`src/rtl/mem_arbiter_pkg.sv`:
```
// Shared memory-operation encodings used by the control unit and the memory arbiter.
package mem_arbiter_pkg;

    localparam int MEM_OP_BITS = 2;

    localparam logic [MEM_OP_BITS-1:0] MEM_OP_NOP   = 2'd0;
    localparam logic [MEM_OP_BITS-1:0] MEM_OP_READ  = 2'd1;
    localparam logic [MEM_OP_BITS-1:0] MEM_OP_WRITE = 2'd2;

endpackage

```
`src/rtl/mem_arbiter.sv`:
```
// Arbitrates one memory port between instruction fetch and data accesses.
// Data wins by default, but fetch is forced through after STARVE_LIMIT data grants.
module mem_arbiter
    import mem_arbiter_pkg::*;
#(
    parameter int ADDR_W       = 16,
    parameter int DATA_W       = 32,
    parameter int STARVE_LIMIT = 4
) (
    input  logic                   clk,
    input  logic                   reset,
    input  logic                   if_req,
    input  logic [ADDR_W-1:0]      if_addr,
    output logic                   if_ack,
    output logic [DATA_W-1:0]      if_rdata,
    input  logic [MEM_OP_BITS-1:0] d_op,
    input  logic [ADDR_W-1:0]      d_addr,
    input  logic [DATA_W-1:0]      d_wdata,
    output logic                   d_ack,
    output logic [DATA_W-1:0]      d_rdata,
    output logic [MEM_OP_BITS-1:0] mem_op,
    output logic [ADDR_W-1:0]      mem_addr,
    output logic [DATA_W-1:0]      mem_wdata,
    input  logic                   mem_ack,
    input  logic [DATA_W-1:0]      mem_rdata,
    output logic                   stall
);

    localparam int CNT_W = $clog2(STARVE_LIMIT + 1);

    typedef enum logic [1:0] {
        IDLE    = 2'd0,
        IF_BUSY = 2'd1,
        D_BUSY  = 2'd2
    } state_t;

    state_t                 state_q, state_d;
    logic [MEM_OP_BITS-1:0] memOp_q, memOp_d;
    logic [ADDR_W-1:0]      memAddr_q, memAddr_d;
    logic [DATA_W-1:0]      memWdata_q, memWdata_d;
    logic [CNT_W-1:0]       starveCnt_q, starveCnt_d;

    logic dataPending;
    logic fetchStarved;

    assign dataPending  = (d_op != MEM_OP_NOP);
    assign fetchStarved = if_req && (starveCnt_q == CNT_W'(STARVE_LIMIT));

    // Commands are latched only at grant so requester changes mid-transaction never reach memory.
    always_comb begin
        state_d     = state_q;
        memOp_d     = memOp_q;
        memAddr_d   = memAddr_q;
        memWdata_d  = memWdata_q;
        starveCnt_d = starveCnt_q;
        unique case (state_q)
            IDLE: begin
                if (dataPending && !fetchStarved) begin
                    state_d     = D_BUSY;
                    memOp_d     = d_op;
                    memAddr_d   = d_addr;
                    memWdata_d  = d_wdata;
                    // fetchStarved excludes the limit here, so the increment cannot overflow.
                    starveCnt_d = if_req ? starveCnt_q + CNT_W'(1) : '0;
                end else if (if_req) begin
                    state_d     = IF_BUSY;
                    memOp_d     = MEM_OP_READ;
                    memAddr_d   = if_addr;
                    starveCnt_d = '0;
                end
            end
            IF_BUSY, D_BUSY: begin
                if (mem_ack) begin
                    state_d = IDLE;
                    memOp_d = MEM_OP_NOP;
                end
            end
            default: begin
                state_d = IDLE;
                memOp_d = MEM_OP_NOP;
            end
        endcase
    end

    always_ff @(posedge clk) begin
        if (reset) begin
            state_q     <= IDLE;
            memOp_q     <= MEM_OP_NOP;
            memAddr_q   <= '0;
            memWdata_q  <= '0;
            starveCnt_q <= '0;
        end else begin
            state_q     <= state_d;
            memOp_q     <= memOp_d;
            memAddr_q   <= memAddr_d;
            memWdata_q  <= memWdata_d;
            starveCnt_q <= starveCnt_d;
        end
    end

    // Acks are masked while reset is high so an abandoned transaction never completes.
    assign if_ack    = (state_q == IF_BUSY) && mem_ack && !reset;
    assign d_ack     = (state_q == D_BUSY) && mem_ack && !reset;
    assign if_rdata  = mem_rdata;
    assign d_rdata   = mem_rdata;
    assign mem_op    = memOp_q;
    assign mem_addr  = memAddr_q;
    assign mem_wdata = memWdata_q;
    assign stall     = dataPending && !d_ack;

endmodule

```
`config.mk`:
```
export PLATFORM = ihp-sg13g2
export DESIGN_NAME = mem_arbiter
export DESIGN_NICKNAME = d
export VERILOG_FILES = /design/src/rtl/mem_arbiter_pkg.sv /design/src/rtl/mem_arbiter.sv
export SDC_FILE = /design/constraint.sdc
export NUM_CORES = 1
export LEC_CHECK = 0
export ABC_AREA = 1
export BUFFER_PORTS_ARGS = -buffer_cell sg13g2_buf_2
export CELL_PAD_IN_SITES_DETAIL_PLACEMENT = 1
export CELL_PAD_IN_SITES_GLOBAL_PLACEMENT = 2
export CORE_MARGIN = 35
export CORE_UTILIZATION = 27
export DETAILED_ROUTE_END_ITERATION = 6
export GPL_TIMING_DRIVEN = 0
export PLACE_DENSITY = 0.83
export SYNTH_ARGS = -nofsm -noshare
export SYNTH_HDL_FRONTEND = slang
export SYNTH_SLANG_ARGS = --single-unit
```
`constraint.sdc`:
```
create_clock -name clk -period 2.3 [get_ports clk]
set_input_delay 0.23 -clock clk [delete_from_list [all_inputs] [get_ports clk]]
set_output_delay 0.23 -clock clk [all_outputs]
set_load 0.01 [all_outputs]
```
==> impl_metrics.toml, run 1 <==
[timing]
hold_viol = 0
timing.fmax_mhz = 628
drv_fanout = 0
drv_slew = 0
max_slew.worst_pin.slew_ns = 0.287
fin_crit_ns = 1.59
rsz0062_at_grt = "false"
skew_ns = 0.00247
tns_ns = 0
timing.final.ws_setup_ns = 0.708
setup_viol_count_final = 0
fin_crit_sh_pct = 69.2
relSlewSlack_pct = 88.6

[power]
power_leakage_nw = 730
power_density_nw_per_um2 = 315
vdd_drop_max_v = 0.00329

[floorplanning]
die-area_sq_um = 45400
die_w_microns = 213
rows = 37
tap_cells = 0
die_h_microns = 213
initial_core_util_pct = 27.7
coreArea_sq_um = 19900
ioPinCount = 219

[cts]
hold_buffers = 0
clkLatencyLatePin_ns = 0.18
cts.sinks = 55
tritoncts = "done"
htreeDepth = 3
cts_root_buf = "buf_8"
cts_buffers = 9
postCtsSetupBuffers = 0
cts-resized-gates = 0
cts_max_path_buffers = 2
clkSlewWorstSetupHoldPaths_ns = 0.03

[worst_setup_path]
worstPathRequired_ns = 2.35
path_buf_inv = 4
critPathTopFamily = "simple AND/OR/NAND/NOR gates"
setup.worst_path.end_class = "flip-flop"
critPathKind = "reg2reg"
worstPathMaxFanout = 8
ff2ff_setup_slack_ns = 0.71
critPathLaunchType = "flip-flop"
worst-endpoint-arrival_ns = 1.64
crit_slowest_cell = "nor2_2"
worstPathCellList = "nor2_1, nand2_1, nand2_2, buf_1, nor2_2, inv_4, buf_8, buf_1, nor2_2, nor3_2"
rr_worst_depth = 10
max_stage_delay_ns = 0.29
r2r-end = "mem_wdata[7]"
r2r_start = "starveCnt_q[1]"

[yosys]
synth_top_area_share_pct = 48.8
synth_compound_area_share_pct = 9.04
yosysSeqAreaShare_pct = 48.8
yosysTopAreaCell = "dfrbpq_1"
syn_area_sq_um = 5520
synth_area_leaders = "dfrbpq_1 (49%), nor2_2 (10%), buf_1 (9.2%), nor3_2 (8.6%), a21oi_1 (6.2%)"
yosys_register_bits = 55
synth_comb_area_leader = "simple AND/OR/NAND/NOR gates"
netlist_instances = 350
synth_flop_cell = "dfrbpq_1"
yosys-mux-area-fraction_pct = 0
synth-simple-area-share_pct = 27.8
ys_warn_count = 1
synth_xor_area_share_pct = 0.263
avgSynthCellArea_sq_um = 15.8
yosysUniqueCellTypes = 21

[grt]
grt_pass1_wl_microns = 29100
antenna_found_initial = 0
grt_pass1_vias = 3288
track_usage_pct = 6.12
grt_overflow = 0
grt_start_max_net_pins = 9

[outcome]
status = "finished, final reports clean"

[final_layout]
final_common_cell = "buf_2"
area_growth_syn_to_layout_pct = 44.1
nets = 722
fin_area_sq_um = 7950
seqCellArea_sq_um = 2690
n_antenna_cell = 0
drive_gt1_share_pct = 47.0
final_cell_mix = "buf_2 (190), buf_1 (89), dfrbpq_1 (55), tiehi (55), nor2_2 (52)"
multi_input_comb_area_sq_um = 2050
instances_no_fill = 619
fin_util_pct = 39.9
fillers = 1513

[drt]
first_pass_iters = 4
vias_per_cell = 4.73
antenna_left = 0
drtIter0Drc = 122
wl_per_cell_microns = 34.5
drc_errors = 0
dr_total_vias = 2926
drt_wl_total_microns = 21400

[hold_path]
holdPathEnd = "mem_addr[2]"
hp-start = "d_addr[2]"
hold_path_depth = 3
hold_class = "in2reg"

[placement]
place_congestion = 0.636
place_ws_ns = 0.556
dpl.hpwl_microns = 19000
dp.cells = 609
placed_area_sq_um = 7740
io_buffer_count = 186

[flow_run]
drv_cap = 0
## worst max path at each step
stage | depth (start not counted) | endpoint | slack (ns) | from
floorplan | 9 | mem_wdata[0] | 1.26 | if_req
global placement | 9 | mem_wdata[28] | 0.89 | d_op[0]
detailed placement | 11 | mem_wdata[7] | 0.56 | d_op[0]
CTS | 10 | mem_wdata[7] | 0.67 | starveCnt_q[1]
global route | 10 | mem_wdata[7] | 0.54 | starveCnt_q[1]
finish | 10 | mem_wdata[7] | 0.71 | starveCnt_q[1]
## kinds of logic after synthesis
family	after synthesis
buffers and inverters	93
AND/OR/NAND/NOR	145
AO/OA/AOI/OAI	55
flip-flops	55
XOR/XNOR	1
other	1
## cells in the mapped netlist (4+ instances only)
master,number
nand3_1,6
dfrbpq_1,55
nand2_1,28
buf_8,6
nor2_2,52
inv_1,9
buf_2,4
buf_1,70
nor3_2,29
nor2_1,22
o21ai_1,17
a21oi_1,38
## final cells by class
class	count	share of cell area [%]
multi-input combinational	201	25.8
inverter	13	1.03
timing repair buffer	205	22.9
buffer	80	8.62
clock inverter	1	0.0684
clock buffer	9	2.67
tie	55	5.02
sequential	55	33.9
## sequential cells by signal, indices dropped and copies added (netlist names)
name         cells
mem_op           2
starveCnt_q      3
mem_wdata       32
mem_addr        16
state_q          2
## power by group
group	switching (mW)	internal (mW)
sequential	0.0373	1.42
clock	0.233	0.290
combinational	0.291	0.234
## worst min-delay path: cells and delay by family
| family | cells | cell delay [ns] |
|---|---|---|
| buffers and inverters | 1 | 0.06 |
| AND/OR/NAND/NOR | 1 | 0.03 |
| AO/OA/AOI/OAI | 1 | 0.05 |
## metrics by stage
step | hold slack [ns] | total power [mW]
after global placement | 0.300 | 1.98
after global routing | 0.213 | 2.62
final | 0.225 | 2.50
after detailed placement | 0.305 | 2.00
after floorplan | 0.289 | 1.74
after CTS | 0.210 | 2.54
## layer usage
metal	vias up	track usage (%)	share of wire (%)	wire, microns
Metal5	-	0	0	0
Metal3	14	11.3	52	11100
Metal4	0	0	0.61	130
Metal2	1309	13.3	47	10100
Metal1	1603	-	-	-
(Power assumes the default switching activity.)
==> run 2: changes to the inputs <==
CORE_UTILIZATION = 25   (was 27)
PLACE_DENSITY = 0.77   (was 0.83)
clock period = 1.6 ns   (was 2.3 ns; I/O delays follow)
==> run 2 against run 1 <==
Via count up 1.9%; flip-flop and latch count unchanged; sequential power up 43%; design area up 0.48%; global-route usage down 0.19 points; die area up 5.3%; maximum frequency up 10%; critical path type unchanged; largest power group unchanged.
==> impl_metrics.toml, run 2 (synthesis results as in run 1) <==
[timing]
skew_ns = 0.00390
max_slew.worst_pin.slew_ns = 0.260
drv_slew = 0
rsz0062_at_grt = "true"
fin_crit_ns = 1.45
relSlewSlack_pct = 89.7
timing.fmax_mhz = 692
setup_viol_count_final = 0
drv_fanout = 0
fin_crit_sh_pct = 90.4
hold_viol = 0
timing.final.ws_setup_ns = 0.154

[worst_setup_path]
r2r_start = "starveCnt_q[1]"
critPathTopFamily = "buffers and inverters"
ff2ff_setup_slack_ns = 0.15
r2r-end = "mem_wdata[28]"
path_buf_inv = 5
worstPathCellList = "nor2_1, nand2_1, nand2_2, buf_1, nor2_2, buf_8, inv_4, buf_8, buf_1, nor2_2, nor3_2"
worstPathMaxFanout = 8
max_stage_delay_ns = 0.22
worst-endpoint-arrival_ns = 1.50
rr_worst_depth = 11
worstPathRequired_ns = 1.65
setup.worst_path.end_class = "flip-flop"
crit_slowest_cell = "buf_1"
critPathLaunchType = "flip-flop"
critPathKind = "reg2reg"

[floorplanning]
tap_cells = 0
die_h_microns = 219
initial_core_util_pct = 25.9
ioPinCount = 219
rows = 38
die-area_sq_um = 47800
coreArea_sq_um = 21300
die_w_microns = 219

[drt]
dr.max_layer_used = "Metal4"
drc_errors = 0
drt_wl_total_microns = 21900
antenna_left = 0
dr_total_vias = 2981
first_pass_iters = 4
wl_metal2_microns = 11300
wl_metal4_microns = 37
wl_per_cell_microns = 35.3
metal3_length_microns = 10600
drtIter0Drc = 113
vias_per_cell = 4.80

[hold_path]
holdPathEnd = "mem_addr[0]"
hold_path_depth = 3
hp-start = "d_addr[0]"
hold_class = "in2reg"

[placement]
place_ws_ns = -0.0437
place_congestion = 0.619
dp.cells = 609
dpl.hpwl_microns = 19400
io_buffer_count = 186

[cts]
cts.sinks = 55
hold_buffers = 0
clkSlewWorstSetupHoldPaths_ns = 0.03
clkLatencyLatePin_ns = 0.18
cts_max_path_buffers = 2
cts_root_buf = "buf_8"
tritoncts = "done"
cts_buffers = 9
htreeDepth = 3

[flow_run]
drv_cap = 0

[power]
power_leakage_nw = 817
vdd_drop_max_v = 0.00396
power_mw = 3.63
power_density_nw_per_um2 = 454

[final_layout]
n_antenna_cell = 0
nets = 724
area_growth_syn_to_layout_pct = 44.8
final_common_cell = "buf_2"
largest_reg_flops = 32
final_cell_mix = "buf_2 (192), buf_1 (88), dfrbpq_1 (55), tiehi (55), nor2_2 (53)"
fillers = 1611
drive_gt1_share_pct = 47.5
instances_no_fill = 621
multi_input_comb_area_sq_um = 2050
seqCellArea_sq_um = 2690

[outcome]
status = "finished, final reports clean"

[grt]
grt_start_max_net_pins = 9
antenna_found_initial = 0
grt_overflow = 0
grt_pass1_wl_microns = 30000
grt_pass1_vias = 3365
track_usage_pct = 5.93
-- run 2: per-stage QoR --
stage          hold slack (ns)  setup TNS (ns)  util (%)  area, sq um
2_1_floorplan            0.270               0         -         5910
3_3_place_gp             0.302               0      35.7         7600
3_5_place_dp             0.307          -0.625      36.3         7740
4_1_cts                  0.143               0      37.3         7950
5_1_grt                  0.140        -0.00163      37.5         7990
6_report                 0.158               0      37.5         7990
-- run 2: final cells by class --
type	instances	share of cell area (%)
Clock buffer	9	2.66
Multi-Input combinational cell	201	25.7
Inverter	13	1.02
Buffer	80	8.58
Sequential cell	55	33.7
Clock inverter	1	0.0681
Tie cell	55	4.99
Timing Repair Buffer	207	23.3
-- run 2: how the worst max path moves through the flow --
stage                         from       endpoint  slack [ns]  cells past startpoint
detailed placement         d_op[0]  mem_wdata[16]       -0.04                     11
finish              starveCnt_q[1]  mem_wdata[28]        0.15                     11
CTS                 starveCnt_q[1]   mem_wdata[8]        0.03                      9
global placement           d_op[0]  mem_wdata[10]        0.31                      9
floorplan           starveCnt_q[1]   mem_wdata[0]        0.60                      8
global route        starveCnt_q[1]   mem_addr[10]      -0.002                      9
-- run 2: report_power, final --
part           switching [mW]  internal, mW  total, mW
logic                   0.421         0.344      0.766
clock network           0.351         0.417      0.769
registers              0.0539          2.04       2.09
-- run 2: tightest hold or removal path, delay by kind of cell --
kind | cells | cell delay (ns)
buffers and inverters | 1 | 0.06
AO/OA/AOI/OAI | 1 | 0.05
AND/OR/NAND/NOR | 1 | 0.04
-- run 2: repair_timing --
action,in CTS,in global routing
endpoints found under the hold margin,0,0
gates resized for setup,0,3
setup buffers,0,2
setup endpoints to repair,0,35
-- run 2: layer usage --
| layer | vias to the layer above | track usage (%) |
|---|---|---|
| Metal5 | - | 0 |
| Metal3 | 9 | 10.4 |
| Metal4 | 0 | 0 |
| Metal2 | 1358 | 13.6 |
| Metal1 | 1614 | - |
==> run 3: changes to the inputs <==
BUFFER_PORTS_ARGS = not set   (was -buffer_cell sg13g2_buf_2)
CORE_UTILIZATION = 36   (was 25)
DONT_BUFFER_PORTS = 1   (was not set)
PLACE_DENSITY = 0.79   (was 0.77)
==> run 3 against run 2 <==
Register-to-register slack hardly changed; clock skew is 0.0016 ns higher; non-clock buffer count is 187 lower; critical endpoint is now mem_wdata[2].
==> impl_metrics.toml, run 3 (synthesis results as in run 1) <==
[worst_setup_path]
max_stage_delay_ns = 0.22
setup.worst_path.end_class = "flip-flop"
crit_slowest_cell = "buf_1"
r2r-end = "mem_wdata[2]"
worstPathCellList = "inv_2, nor2_1, nand2_1, nand2_2, buf_1, nor2_2, buf_8, inv_4, buf_8, buf_1, nor2_2, nor3_2"
ff2ff_setup_slack_ns = 0.14
r2r_start = "starveCnt_q[2]"
worstPathMaxFanout = 8
critPathTopFamily = "buffers and inverters"
worst-endpoint-arrival_ns = 1.56
critPathLaunchType = "flip-flop"
rr_worst_depth = 12
cp.depth = 12
path_buf_inv = 6
critPathKind = "reg2reg"
worstPathRequired_ns = 1.71

[final_layout]
final_cell_mix = "buf_1 (87), dfrbpq_1 (55), tiehi (55)"
drive_gt1_share_pct = 24.9
nets = 537
fin_util_pct = 41.6
fin_area_sq_um = 6210
fillers = 1070
largest_reg_flops = 32
n_antenna_cell = 0
area_growth_syn_to_layout_pct = 12.6
final_common_cell = "buf_1"

[drt]
drc_errors = 0
antenna_left = 0
first_pass_iters = 4
dr_total_vias = 2280
vias_per_cell = 5.25
drtIter0Drc = 68
drt_wl_total_microns = 18400
wl_per_cell_microns = 42.4

[timing]
hold_viol = 0
max_slew.worst_pin.slew_ns = 0.423
fin_crit_sh_pct = 91.0
setup_viol_count_final = 0
skew_ns = 0.00546
relSlewSlack_pct = 83.1
drv_slew = 0
tns_ns = 0
drv_fanout = 0
fin_crit_ns = 1.46
rsz0062_at_grt = "false"
timing.fmax_mhz = 687

[placement]
dpl.hpwl_microns = 16600
placed_area_sq_um = 6050
place_congestion = 0.565
io_buffer_count = 0

[floorplanning]
rows = 32
initial_core_util_pct = 37.0
coreArea_sq_um = 14900
tap_cells = 0
die_h_microns = 194
die_w_microns = 194
die-area_sq_um = 37600
ioPinCount = 219

[flow_run]
drv_cap = 0

[cts]
htreeDepth = 3
clkLatencyLatePin_ns = 0.23
cts_max_path_buffers = 2
tritoncts = "done"
cts_buffers = 9
cts.sinks = 55
hold_buffers = 0
cts_root_buf = "buf_4"
clkSlewWorstSetupHoldPaths_ns = 0.05

[grt]
grt_start_max_net_pins = 9
track_usage_pct = 6.34
grt_pass1_vias = 2572
antenna_found_initial = 0
grt_overflow = 0
grt_pass1_wl_microns = 24300

[power]
power_density_nw_per_um2 = 505
vdd_drop_max_v = 0.00387
power_leakage_nw = 531

[hold_path]
hold_class = "in2reg"
holdPathEnd = "mem_addr[15]"
hp-start = "d_addr[15]"
hold_path_depth = 2

[outcome]
status = "finished, final reports clean"
## run 3: changes by cell type in the layout (fill, tap and decap cells not counted), sizes merged
cell,before,now
buf,296,109
## run 3: worst register-to-register path: cells and delay by family, from the launching register on
kind          cells  stage delay [ns]
buf+inv           6             0.69
flops             1             0.20
simple gates      6             0.45
## run 3: routing by layer
metal	track usage [%]	up-vias	routed length, microns
Metal1	-	1237	-
Metal2	15.4	1033	9780
Metal3	10.5	10	8560
Metal4	0	0	51
Metal5	0	-	0
## run 3: area by class of cell
| cell class | instances | area (sq um) | share of cell area (%) |
|---|---|---|---|
| multi-input cells | 201 | 2050 | 33.0 |
| clock inverters | 1 | 5.44 | 0.0876 |
| clock buffers | 9 | 131 | 2.10 |
| plain buffers | 80 | 686 | 11.0 |
| inverters | 13 | 81.6 | 1.31 |
| flip-flops and latches | 55 | 2690 | 43.4 |
| tie cells | 55 | 399 | 6.43 |
| repair buffers | 20 | 165 | 2.66 |
## run 3: worst max-delay path by stage
stage / endpoint / from / slack [ns]
final: mem_wdata[2] / starveCnt_q[2] / 0.14
after global routing: mem_wdata[0] / starveCnt_q[1] / 0.02
after CTS: mem_wdata[5] / starveCnt_q[1] / 0.04
after detailed placement: mem_wdata[5] / d_op[0] / 0.04
after global placement: mem_wdata[10] / starveCnt_q[1] / 0.38
after floorplan: mem_wdata[0] / starveCnt_q[1] / 0.60
## run 3: power by group
| group | internal [mW] | switching [mW] |
|---|---|---|
| Combinational | 0.193 | 0.289 |
| Sequential | 2.03 | 0.117 |
| Clock | 0.210 | 0.291 |
## run 3: metrics by stage
stage	hold slack [ns]	std cells	setup slack [ns]	total power, mW
4_1_cts	0.0120	433	0.0405	3.18
5_1_grt	0.00242	434	0.0176	3.29
6_report	0.0330	434	0.144	3.14
3_3_place_gp	0.274	404	0.378	2.64
2_1_floorplan	0.270	404	0.596	2.50
3_5_place_dp	0.275	423	0.0440	2.67
## run 3: what timing repair did
item                                    in CTS  in global routing
resized for setup                            0                  2
hold endpoints to repair                     0                  0
setup buffers                                0                  1
endpoints found under the setup margin       0                 25
